==> config.mk <==
export PLATFORM = ihp-sg13g2
export DESIGN_NAME = lif_spike_encoder
export DESIGN_NICKNAME = d
export VERILOG_FILES = /design/src/rtl/lif_spike_encoder.sv
export SDC_FILE = /design/constraint.sdc
export NUM_CORES = 1
export LEC_CHECK = 0
export BUFFER_PORTS_ARGS = -buffer_cell sg13g2_buf_2
export CAP_MARGIN = 0
export CORE_MARGIN = 25
export CORE_UTILIZATION = 32
export CTS_CLUSTER_DIAMETER = 150
export DETAILED_ROUTE_END_ITERATION = 8
export PLACE_DENSITY = 0.55
export SETUP_SLACK_MARGIN = 0.02
export SLEW_MARGIN = 20
export SYNTH_ARGS = -nofsm -noshare
export SYNTH_HDL_FRONTEND = slang
export SYNTH_SLANG_ARGS = --single-unit
==> constraint.sdc <==
create_clock -name clk -period 2.5 [get_ports clk]
set_input_delay 0 -clock clk [delete_from_list [all_inputs] [get_ports clk]]
set_output_delay 0 -clock clk [all_outputs]
set_load 0.02 [all_outputs]
==> src/rtl/lif_spike_encoder.sv <==
// lif_spike_encoder: leaky integrate-and-fire spike encoder.
// Each accepted sample is added to a leaking membrane potential. When the
// potential reaches THRESHOLD, the block emits a one-cycle spike, clears the
// potential and ignores input for REFRAC cycles.
// Optional feature macro: SPIKE_COUNT_EN adds a saturating 16-bit spike_count.
module lif_spike_encoder #(
  parameter int WIDTH      = 8,
  parameter int THRESHOLD  = 128,
  parameter int LEAK_SHIFT = 3,
  parameter int REFRAC     = 4
) (
  input  logic             clk,
  input  logic             rst,
  input  logic             in_valid,
  input  logic [WIDTH-1:0] in_data,
  output logic             in_ready,
  output logic             spike,
  output logic [WIDTH-1:0] mem_out
`ifdef SPIKE_COUNT_EN
  ,
  output logic [15:0]      spike_count
`endif
);

  typedef enum logic {
    INTEGRATE  = 1'b0,
    REFRACTORY = 1'b1
  } state_t;

  localparam logic [WIDTH:0] SAT_MAX  = {1'b0, {WIDTH{1'b1}}};
  localparam logic [WIDTH:0] THR      = (WIDTH+1)'(THRESHOLD);
  localparam logic [7:0]     REFRAC_L = 8'(REFRAC);

  state_t           state;
  state_t           state_nxt;
  logic [7:0]       ref_cnt;
  logic             accept;
  logic [WIDTH:0]   sum;
  logic [WIDTH-1:0] nxt_mem;
  logic             fire;

  // Leak, integrate and saturate; fire when the saturated value meets threshold
  always_comb begin
    accept  = in_valid && in_ready;
    sum     = {1'b0, mem_out} - {1'b0, (mem_out >> LEAK_SHIFT)}
              + (accept ? {1'b0, in_data} : '0);
    nxt_mem = (sum > SAT_MAX) ? '1 : sum[WIDTH-1:0];
    fire    = (state == INTEGRATE) && ({1'b0, nxt_mem} >= THR);
  end

  // State register
  always_ff @(posedge clk) begin
    if (rst) state <= INTEGRATE;
    else     state <= state_nxt;
  end

  // Next-state logic; with REFRAC of zero a spike never leaves INTEGRATE
  always_comb begin
    state_nxt = state;
    case (state)
      INTEGRATE:  if (fire && (REFRAC_L != 8'd0)) state_nxt = REFRACTORY;
      REFRACTORY: if (ref_cnt == 8'd1)            state_nxt = INTEGRATE;
      default:                                    state_nxt = INTEGRATE;
    endcase
  end

  // Output logic: ready depends on state only
  always_comb begin
    in_ready = (state == INTEGRATE);
  end

  // Membrane, spike pulse and refractory counter
  always_ff @(posedge clk) begin
    if (rst) begin
      mem_out <= '0;
      spike   <= 1'b0;
      ref_cnt <= '0;
    end else if (state == INTEGRATE) begin
      if (fire) begin
        mem_out <= '0;
        spike   <= 1'b1;
        ref_cnt <= REFRAC_L;
      end else begin
        mem_out <= nxt_mem;
        spike   <= 1'b0;
      end
    end else begin
      mem_out <= '0;
      spike   <= 1'b0;
      ref_cnt <= ref_cnt - 8'd1;
    end
  end

`ifdef SPIKE_COUNT_EN
  // Saturating count of spike edges since reset
  always_ff @(posedge clk) begin
    if (rst)                                  spike_count <= '0;
    else if (fire && (spike_count != '1))     spike_count <= spike_count + 16'd1;
  end
`endif

endmodule

# [After elaboration in Yosys (flattened, before gate mapping)]
# Index checks and enable logic that the tools add are counted.
[word_totals] reg_bits=18 output_inout_bits=10 elab_cells=23
[op_classes] addsub=3 magnitude_cmp=2 eq_ne=1 mux=7 bitwise_logic=1 n_reduce_logical=5
[op_table] cell="2-to-1 mux 8 bit" n=4
[op_table] cell="adder 9 x 8 -> 9 bit" n=1
[op_table] cell="> comparator 9 x 8 -> 1 bit, second input constant" n=1
[op_table] cell="subtractor 8 x 5 -> 9 bit" n=1
[op_table] cell="== test 8 x 1 -> 1 bit, second input constant" n=1
[op_table] cell="greater-or-equal comparator 8 bit, second input constant" n=1
[op_table] cell="subtractor 8 x 1 -> 8 bit, second input constant" n=1
[op_table] cell="OR reduction 3 bit" n=1
[op_table] cell="logical AND 1 bit" n=2
[op_table] cell="2-to-1 mux 1 bit" n=2
[op_table] cell="case mux 1 bit (2 select lines)" n=1
[op_table] cell="nonzero test 2 bit" n=1
[op_table] cell="OR reduction 2 bit" n=1
[op_table] cell="inverter 1 bit" n=1

# [Longest topological paths before layout]
# Gate-level depths: netlist of run 1.
[depth] ltp_word=10 depth_mapped=13 ltp_nobuf=10

# [Least setup slack after synthesis of run 1]
# Ideal clock, no wire load.
[synth_path] kind="register to register" start="register mem_out[4]" end="register mem_out[3]" setup_ns=0.129 arrival_ns=1.821 slack_ns=0.550 stages_incl_launch_ff=12 period_less_slack_ns=1.950 path_cell_list="dfrbpq_1 -> buf_2 -> nor2b_1 -> o21ai_1 -> a21oi_1 -> a21o_1 -> a221oi_1 -> or2_2 -> nand2_2 -> a21o_1 -> o21ai_1 -> nor2_1"
[synth_via] elab_chain_cells=7
[synth_lines] element="start: declaration" line="18" rtl="output logic [WIDTH-1:0] mem_out"
[synth_lines] element="start signal: assignment" line="84" rtl="mem_out <= nxt_mem;"
[synth_lines] element="subtractor 8 x 5 -> 9 bit (*)" line="45" rtl="sum = {1'b0, mem_out} - {1'b0, (mem_out >> LEAK_SHIFT)}"
[synth_lines] element="adder 9 x 8 -> 9 bit (*)" line="46" rtl="+ (accept ? {1'b0, in_data} : '0);"
[synth_lines] element="> comparator 9 x 8 -> 1 bit" line="47" rtl="nxt_mem = (sum > SAT_MAX) ? '1 : sum[WIDTH-1:0];"
[synth_lines] element="2-to-1 mux 8 bit (*)" line="47"
[synth_lines] element="greater-or-equal comparator 8 bit" line="48" rtl="fire = (state == INTEGRATE) && ({1'b0, nxt_mem} >= THR);"
[synth_lines] element="logical AND 1 bit" line="48"
[synth_lines] element="OR reduction 3 bit (no line)"
# Mark *: on every way between the ends. The rest lies on a longest branch, timed or not.
# A chain may end at the register's enable or synchronous reset.

# [Final worst setup path of run 1]
[layout_path] start="register state" end="register mem_out[4]"
[layout_via] elab_chain_cells=9
[layout_lines] element="start: declaration" line="34" rtl="state_t state;"
[layout_lines] element="start signal: assignment" line="54" rtl="else state <= state_nxt;"
[layout_lines] element="inverter 1 bit"
[layout_lines] element="logical AND 1 bit" line="44" rtl="accept = in_valid && in_ready;"
[layout_lines] element="2-to-1 mux 8 bit" line="46"
[layout_lines] element="adder 9 x 8 -> 9 bit" line="46"
[layout_lines] element="> comparator 9 x 8 -> 1 bit" line="47"
[layout_lines] element="2-to-1 mux 8 bit" line="47"
[layout_lines] element="greater-or-equal comparator 8 bit" line="48"
[layout_lines] element="logical AND 1 bit" line="48"
[layout_lines] element="OR reduction 3 bit (no line)"
# Parallel ways exist; a longest one is shown, timed or not.

==> key figures, run 1 <==
Run status
  – Status: finished clean

Die
  – Die height: 146 um
  – Tapcell count: 0
  – Placeable Area: 9030 um2
  – Initial Util: 0.328
  – Die span in x: 146 um
  – DIE AREA: 21400 um2
  – # IOs: 21
  – Std-Cell Rows: 25

Finish
  – Ant. Diodes: 0
  – Nets: 286
  – Fillers: 610
  – Share of cells above drive strength 1: 0.113
  – Layout area overhead: 13.0%

Route
  – Vias/cell: 5.89
  – Via count: 1620
  – DRT Pass-1 Iters: 4
  – Number of routed nets with antenna violations: 0
  – Routed length on Metal4: 94 um
  – DRC Markers: 0
  – Wire per inst: 21.8 um
  – Initial DRC count: 135
  – Metal3 wire length: 2670 um
  – WL Metal2: 3240 um
  – DRT Wirelength: 6000 um

Timing
  – RSZ-0062 raised after global routing: no
  – Max-slew violations: 0
  – Final setup violation count: 0
  – Worst slew pin tran: 0.299 ns
  – Worst clock skew: 0.00590 ns
  – Max Freq: 490 MHz
  – Pins over their fanout limit: 0
  – Tcrit/Tclk final: 0.816
  – Setup TNS: 0 ns
  – Count of final hold-check violations: 0
  – Period minus WS final: 2.04 ns
  – Final setup margin: 0.459 ns
  – Slew Limit Headroom: 0.881

Pwr
  – Switching Share: 0.405
  – Internal: 1.02 mW
  – Combinational share of power: 0.571
  – Worst VDD drop: 4300 uV
  – Net Sw Power: 0.696 mW
  – Clock power share: 0.082
  – Register share of total power: 0.347
  – Cell Pwr Density: 513 nW/um2
  – Total power: 1.72 mW
  – Leakage Power: 363 nW

Global routing
  – Largest net degree at the start of global routing: 9
  – GR Overflow Total: 0
  – First-pass GRT wire length: 9680 um
  – Number of global-route vias before repair: 1604
  – Gr usage total: 0.0394
  – Initial antenna violation count: 0

Yosys
  – Number of synthesized register bits: 18
  – Top FF cell, synth: dfrbpq_1
  – Yosys Warn Count: 1
  – Syn Std Cell Area: 2960 um2
  – Largest cells by area after synthesis: dfrbpq_1 30%, xnor2_1 8.8%, o21ai_1 8.0%
  – Seq/Total Area, Yosys: 0.297
  – Post-synth top area share: 0.297
  – Synth unique cells: 33
  – Synth Instances: 229
  – Synth area leader: dfrbpq_1
  – Mean Syn Cell Area: 12.9 um2

Clock network
  – Hold-fix buffers, CTS: 0
  – Post-CTS Setup Inserts: 0
  – Total CTS buffers: 5
  – CTS Buffer Depth: 2
  – Post-CTS Resized: 0
  – Root Driver: buf_4
  – Clk pin slew, worst setup/hold paths: 0.04 ns
  – # clock sinks: 18
  – Clk Latency, worst-skew pair: 0.19 ns
  – TritonCTS clock tree: built
  – CTS HTree Levels: 2

Placement
  – Routability Congestion: 0.516
  – Port bufs: 20
  – Post-place setup slack: 0.477 ns
  – DPL Wire Length: 4820 um

Critical path
  – CP required: 2.56 ns
  – Element type at the critical path start: flip-flop
  – Crit Path Max Fanout: 8
  – Worst r2r path cells: 12
  – CP Class: flip-flop to flip-flop
  – Element type at the critical path end: flip-flop
  – Critical Path AT: 2.10 ns

Hold path
  – Worst hold path type: input port to flip-flop
  – Hold path depth: 4

Flow run
  – Max_cap viols: 0
==> registers in the layout (all words and copies together), names as in the netlist <==
| signal | cells |
|---|---|
| spike | 1 |
| ref_cnt | 8 |
| state | 1 |
| mem_out | 8 |
==> final cells by class <==
class | count | area (um2) | area share
clock buffer | 5 | 72.6 | 0.0217
clock inverter | 2 | 10.9 | 0.00325
timing repair buffer | 33 | 279 | 0.0834
inverter | 13 | 70.8 | 0.0211
sequential | 18 | 882 | 0.263
tie | 19 | 138 | 0.0411
multi-input combinational | 185 | 1900 | 0.566
==> metal layers <==
metal	global-route usage	part of all wire	vias up
Metal2	0.100	0.54	720
Metal4	0	0.016	0
Metal1	-	-	881
Metal5	0	0	-
Metal3	0.0621	0.44	19
==> synth_stat cells, types with 2 or more instances <==
master / count
a21o_1: 6
a21oi_1: 24
a221oi_1: 10
a22oi_1: 2
and2_1: 11
and3_1: 2
buf_1: 8
buf_2: 2
dfrbpq_1: 18
inv_1: 13
mux2_1: 3
nand2_1: 15
nand2b_1: 7
nand3_1: 4
nand3b_1: 3
nand4_1: 4
nor2_1: 17
nor2b_1: 10
nor3_1: 5
nor4_1: 2
o21ai_1: 26
or2_1: 5
or2_2: 2
xnor2_1: 18
xor2_1: 4
==> worst paths after layout <==
| kind | endpoint | startpoint | slack (ns) |
|---|---|---|---|
| setup / recovery | mem_out[4] | state | 0.46 |
| hold / removal | ref_cnt[0] | rst | 0.06 |
| setup reg to reg | mem_out[4] | state | 0.46 |
| hold reg to reg | ref_cnt[5] | ref_cnt[5] | 0.30 |
==> power by group through the flow <==
stage,clock (mW),sequential [mW],combinational (mW)
after CTS,0.147,0.597,0.983
after detailed placement,0,0.602,0.974
final,0.141,0.597,0.982
after global routing,0.160,0.609,1.11
after floorplan,0,0.602,0.748
after global placement,0,0.600,0.979
==> cells in the final DEF (no fill, tap or decap), types with 15 or more instances in the layout <==
cell      instances
o21ai_1          26
a21oi_1          24
buf_2            22
xnor2_1          18
dfrbpq_1         18
tiehi            18
nor2_1           17
inv_1            15
nand2_1          15
==> worst max-delay path, stage by stage (launching register included) <==
cell      delay (ns)
dfrbpq_1        0.20
nor2b_1         0.17
buf_2           0.16
buf_2           0.13
nor2_1          0.05
a221oi_1        0.17
a21oi_1         0.12
a221oi_1        0.18
or2_2           0.16
nand2_2         0.07
a21o_1          0.14
o21ai_1         0.27
nor2_1          0.09
==> cells by family (layout without fill, tap and decap cells) <==
family	count (synthesis)	count (layout)	synth area share
buffers and inverters	24	53	0.0575
multiplexers	3	3	0.0184
AND/OR/NAND/NOR	92	92	0.279
flip-flops	18	18	0.297
AO/OA/AOI/OAI	68	68	0.235
XOR/XNOR	22	22	0.108
other	2	19	0.00490
==> through the flow <==
stage          utilization  cell area, um2  hold slack (ns)  cells
5_1_grt              0.371            3350           0.0613    275
3_5_place_dp         0.362            3270            0.256    268
2_1_floorplan            -            3090            0.192    246
3_3_place_gp         0.362            3270            0.252    268
6_report             0.371            3350           0.0636    275
4_1_cts              0.371            3350           0.0549    275
Note: power is estimated with default switching activity, not from simulation.
==> run 2, diff against run 1 <==
PLACE_DENSITY = 0.57   (was 0.55)
clock period = 1.7 ns   (was 2.5 ns; I/O delays follow)
==> run 2 against run 1 <==
  * Combinational power rose by 120%
  * First-iteration DRC count grew 11%
  * Register-to-register slack lost 0.54 ns
  * Critical path type unchanged
  * Non-clock buffer count is 81 higher
  * Worst setup slack worse by 0.54 ns
  * Sequential share of layout area shrank 4.9 points
  * Largest cell class unchanged
  * Wire length up 20%
  * Final area increased by 23%
  * The run now ends with negative setup slack unresolved
  * Die area did not move
==> key figures, run 2 (synthesis gave the netlist of run 1 again) <==
Run status
  – Status: finished, violations left
  – Failing checks: negative setup slack

Route
  – Wire per inst: 20.3 um
  – Metal3 wire length: 2980 um
  – Via count: 1926
  – WL Metal2: 4030 um
  – Number of routed nets with antenna violations: 0
  – DRC Markers: 0
  – DRT Pass-1 Iters: 4
  – Routed length on Metal4: 211 um
  – Vias/cell: 5.41
  – Initial DRC count: 150
  – DRT Wirelength: 7220 um

Timing
  – Max Freq: 562 MHz
  – Setup TNS: -0.631 ns
  – Final setup margin: -0.0792 ns
  – Max-slew violations: 0
  – WHS: 0.0648 ns
  – Slew Limit Headroom: 0.918
  – Period minus WS final: 1.78 ns
  – Pins over their fanout limit: 0
  – RSZ-0062 raised after global routing: yes
  – Tcrit/Tclk final: 1.05
  – Worst clock skew: 0.00971 ns
  – Worst slew pin tran: 0.205 ns
  – Final setup violation count: 15
  – Count of final hold-check violations: 0

Clock network
  – CTS Buffer Depth: 2
  – Clk Latency, worst-skew pair: 0.19 ns
  – TritonCTS clock tree: built
  – Total CTS buffers: 5
  – CTS HTree Levels: 2
  – Clk pin slew, worst setup/hold paths: 0.04 ns
  – # clock sinks: 18
  – Root Driver: buf_4

Critical path
  – CP cell instances: xnor2_1 -> buf_2 -> mux2_1 -> o21ai_1 -> a21o_1 -> a221oi_1 -> buf_2 -> or2_2 -> nand2_2 -> buf_1 -> xnor2_1 -> a221oi_1 -> and2_1
  – Reg2reg setup slack: -0.08 ns
  – Critical Path AT: 1.85 ns
  – Crit path largest cell delay: 0.22 ns
  – CP required: 1.78 ns
  – Element type at the critical path end: flip-flop
  – CP Class: flip-flop to flip-flop
  – CP max-delay cell: dfrbpq_2
  – Crit Path Max Fanout: 5
  – Element type at the critical path start: flip-flop
  – Critical path's top delay family: compound AO/OA/AOI/OAI gates
  – CP Buf/Inv Count: 3

Global routing
  – GR Overflow Total: 0
  – Number of global-route vias before repair: 1912
  – Largest net degree at the start of global routing: 9
  – Gr usage total: 0.0468
  – First-pass GRT wire length: 11500 um
  – Initial antenna violation count: 0

Finish
  – Fillers: 588
  – Share of cells above drive strength 1: 0.188
  – FF+latch area: 887 um2
  – Multi-input gate area: 1990 um2
  – Final instance area: 4140 um2
  – Ant. Diodes: 0
  – Layout area overhead: 39.6%
  – Top flop regs: mem_out: 8 flops, ref_cnt: 8 flops
  – Post-layout util: 0.458
  – Commonest non-fill, non-tap cell in the layout: buf_1
  – Nets: 367
  – Commonest cells after routing, fill and taps aside: 77 x buf_1, 31 x buf_2, 26 x o21ai_1

Die
  – # IOs: 21
  – Tapcell count: 0
  – Std-Cell Rows: 25
  – Initial Util: 0.328
  – DIE AREA: 21400 um2
  – Die span in x: 146 um
  – Die height: 146 um
  – Placeable Area: 9030 um2

Pwr
  – Leakage Power: 321 nW
  – Cell Pwr Density: 776 nW/um2
  – Worst VDD drop: 10100 uV

Placement
  – Port bufs: 20
  – DPL Wire Length: 5200 um
  – Routability Congestion: 0.493
  – Area post-placement: 3590 um2
  – Post-place setup slack: -0.109 ns

Flow run
  – Max_cap viols: 0

Hold path
  – Worst hold path type: input port to flip-flop
==> run 2: metrics by stage <==
step | total power, mW | instances
detailed placement | 2.53 | 305
global placement | 2.51 | 305
global route | 3.46 | 356
CTS | 3.03 | 351
floorplan | 2.01 | 246
finish | 3.21 | 356
==> run 2: report_power, final <==
| part | switching [mW] | internal (mW) |
|---|---|---|
| Clock | 0.108 | 0.112 |
| Combinational | 1.08 | 1.03 |
| Sequential | 0.0858 | 0.788 |
| Total | 1.28 | 1.93 |
==> run 2: worst paths after layout <==
path              start    endpoint  cells past startpoint
min                 rst       spike                      3
max          mem_out[4]       spike                     13
max reg2reg  mem_out[4]       spike                     13
min reg2reg  ref_cnt[5]  ref_cnt[5]                      2
==> run 2: repair_timing <==
item,CTS,global route
pin swaps,13,23
setup buffers,39,9
endpoints found under the setup margin,17,17
gates resized for setup,13,16
hold buffers,0,0
==> run 2: layout make-up <==
type | instances | share of cell area
Clock buffer | 5 | 0.0175
Clock inverter | 2 | 0.00263
Inverter | 13 | 0.0171
Multi-Input combinational cell | 185 | 0.480
Sequential cell | 18 | 0.214
Tie cell | 19 | 0.0333
Timing Repair Buffer | 114 | 0.235
==> run 2: worst reg2reg max path, stage by stage (launching register included) <==
cell and delay, ns:
dfrbpq_2 0.22, xnor2_1 0.11, buf_2 0.09, mux2_1 0.15, o21ai_1 0.07, a21o_1 0.13
a221oi_1 0.13, buf_2 0.12, or2_2 0.11, nand2_2 0.06, buf_1 0.08, xnor2_1 0.09
a221oi_1 0.18, and2_1 0.12
==> run 2: layer usage <==
metal	global-route usage	vias to the layer above	part of all wire
Metal1	-	1042	-
Metal2	0.126	848	0.56
Metal3	0.0675	36	0.41
Metal4	0.000855	0	0.029
Metal5	0	-	0
==> run 3, diff against run 2 <==
PLACE_DENSITY = unset   (was 0.57)
PLACE_DENSITY_LB_ADDON = 0.15   (was unset)
==> run 3 against run 2 <==
  * The run still ends with negative setup slack unresolved
  * Non-clock buffer count decreased by 32
  * Hold slack improved by 0.077 ns
  * Clock skew decreased by 0.0031 ns
  * Wire length decreased by 13%
  * Worst setup slack got worse by 0.0094 ns
  * Register-to-register slack about the same
  * Largest cell class unchanged
  * Critical path depth increased by 1
  * Clock power increased by 5%
  * Global-route usage decreased by 0.40 points
  * Highest routed layer unchanged
  * Final cell count decreased by 8.7%
  * Flip-flop and latch count unchanged
==> key figures, run 3 (synthesis gave the netlist of run 1 again) <==
Run status
  – Status: finished, violations left
  – Failing checks: negative setup slack

Route
  – Vias/cell: 5.34
  – DRT Wirelength: 6280 um
  – Via count: 1736
  – Initial DRC count: 126
  – DRT Pass-1 Iters: 3
  – Number of routed nets with antenna violations: 0
  – DRC Markers: 0
  – Wire per inst: 19.3 um

Die
  – Die span in x: 146 um
  – DIE AREA: 21400 um2
  – Std-Cell Rows: 25
  – # IOs: 21
  – Placeable Area: 9030 um2
  – Tapcell count: 0
  – Initial Util: 0.328
  – Die height: 146 um

Timing
  – Max Freq: 559 MHz
  – Worst clock skew: 0.00657 ns
  – RSZ-0062 raised after global routing: yes
  – Period minus WS final: 1.79 ns
  – Tcrit/Tclk final: 1.05
  – Max-slew violations: 0
  – Final setup margin: -0.0886 ns
  – Pins over their fanout limit: 0
  – Slew Limit Headroom: 0.917
  – Final setup violation count: 17
  – Worst slew pin tran: 0.209 ns
  – Count of final hold-check violations: 0

Placement
  – Area post-placement: 3640 um2
  – DPL Wire Length: 5030 um
  – Routability Congestion: 0.479
  – Port bufs: 20

Critical path
  – Critical Path AT: 1.84 ns
  – Element type at the critical path end: flip-flop
  – Crit Path Max Fanout: 7
  – CP Class: flip-flop to flip-flop
  – Element type at the critical path start: flip-flop
  – CP required: 1.75 ns

Clock network
  – Clk pin slew, worst setup/hold paths: 0.05 ns
  – # clock sinks: 18
  – TritonCTS clock tree: built
  – CTS Buffer Depth: 2
  – Clk Latency, worst-skew pair: 0.19 ns
  – CTS HTree Levels: 2
  – Root Driver: buf_4
  – Total CTS buffers: 5

Pwr
  – Worst VDD drop: 3290 uV
  – Clock power share: 0.078
  – Cell Pwr Density: 757 nW/um2
  – Internal: 1.82 mW
  – Combinational share of power: 0.632
  – Switching Share: 0.385
  – Net Sw Power: 1.14 mW
  – Register share of total power: 0.290
  – Leakage Power: 336 nW

Global routing
  – Gr usage total: 0.0428
  – Largest net degree at the start of global routing: 9
  – Initial antenna violation count: 0
  – Number of global-route vias before repair: 1796
  – First-pass GRT wire length: 10700 um
  – GR Overflow Total: 0

Finish
  – Share of cells above drive strength 1: 0.185
  – Final instance area: 3920 um2
  – Commonest non-fill, non-tap cell in the layout: buf_1
  – Nets: 335
  – Layout area overhead: 32.1%
  – Top flop regs: mem_out: 8 flops, ref_cnt: 8 flops
  – Commonest cells after routing, fill and taps aside: 45 x buf_1, 27 x buf_2, 26 x o21ai_1
  – Post-layout util: 0.434
  – Ant. Diodes: 0

Hold path
  – Worst hold path type: input port to flip-flop

Flow run
  – Max_cap viols: 0
## run 3: cell types whose count changed in the layout (fill, tap and decap cells not counted), moves of 3 or more
cell,before,now
buf_4,6,9
a21oi_2,10,6
a21oi_1,14,18
buf_1,77,45
buf_2,31,27
## run 3: final cells by class
class | count | area [um2]
Tie cell | 19 | 138
Timing Repair Buffer | 82 | 780
Clock inverter | 2 | 10.9
Multi-Input combinational cell | 185 | 1950
Fill cell | 585 | 5110
Inverter | 13 | 70.8
Clock buffer | 6 | 79.8
Sequential cell | 18 | 887
## run 3: power by group through the flow
stage	clock [mW]	sequential (mW)	combinational, mW
6_report	0.230	0.860	1.88
5_1_grt	0.261	0.873	2.12
4_1_cts	0.242	0.856	1.83
3_5_place_dp	0	0.862	1.68
3_3_place_gp	0	0.859	1.68
2_1_floorplan	0	0.889	1.12
## run 3: metal layers
layer | up-vias | track usage | wire length [um]
Metal1 | 983 | - | -
Metal2 | 747 | 0.112 | 3550
Metal3 | 6 | 0.0649 | 2700
Metal4 | 0 | 0 | 34
Metal5 | - | 0 | 0
## run 3: what timing repair did
item,in CTS,in global routing
setup buffers,4,3
hold endpoints to repair,4,0
resized for setup,12,7
endpoints found under the setup margin,17,17
hold buffers,1,0
pin swaps,8,12
## run 3: worst paths after layout
kind,from,to,slack [ns],depth (start not counted)
worst max-delay path,state,ref_cnt[1],-0.09,14
worst min-delay path,in_data[0],mem_out[0],0.14,4
worst max register to register,state,ref_cnt[1],-0.09,14
worst min register to register,ref_cnt[5],ref_cnt[5],0.31,2
## run 3: per-stage QoR
stage	setup WS (ns)	total power, mW	instances	TNS (ns)	hold slack, ns
floorplan	-0.139	2.01	246	-1.59	0.192
global placement	-0.102	2.54	310	-1.31	0.159
detailed placement	-0.140	2.54	310	-2.04	0.160
CTS	-0.103	2.93	323	-1.27	0.138
global route	-0.286	3.25	325	-4.00	0.154
finish	-0.0886	2.97	325	-1.09	0.142
## run 3: critical path: stages, from the launching register on
cell and delay [ns]:
dfrbpq_2 0.20, buf_8 0.08, nor2b_2 0.09, buf_8 0.10
and2_1 0.08, a221oi_1 0.10, buf_1 0.09, or2_1 0.10
a221oi_1 0.16, or2_2 0.15, nand3_1 0.09, a21oi_2 0.11
nor2_2 0.06, buf_8 0.08, a221oi_1 0.14
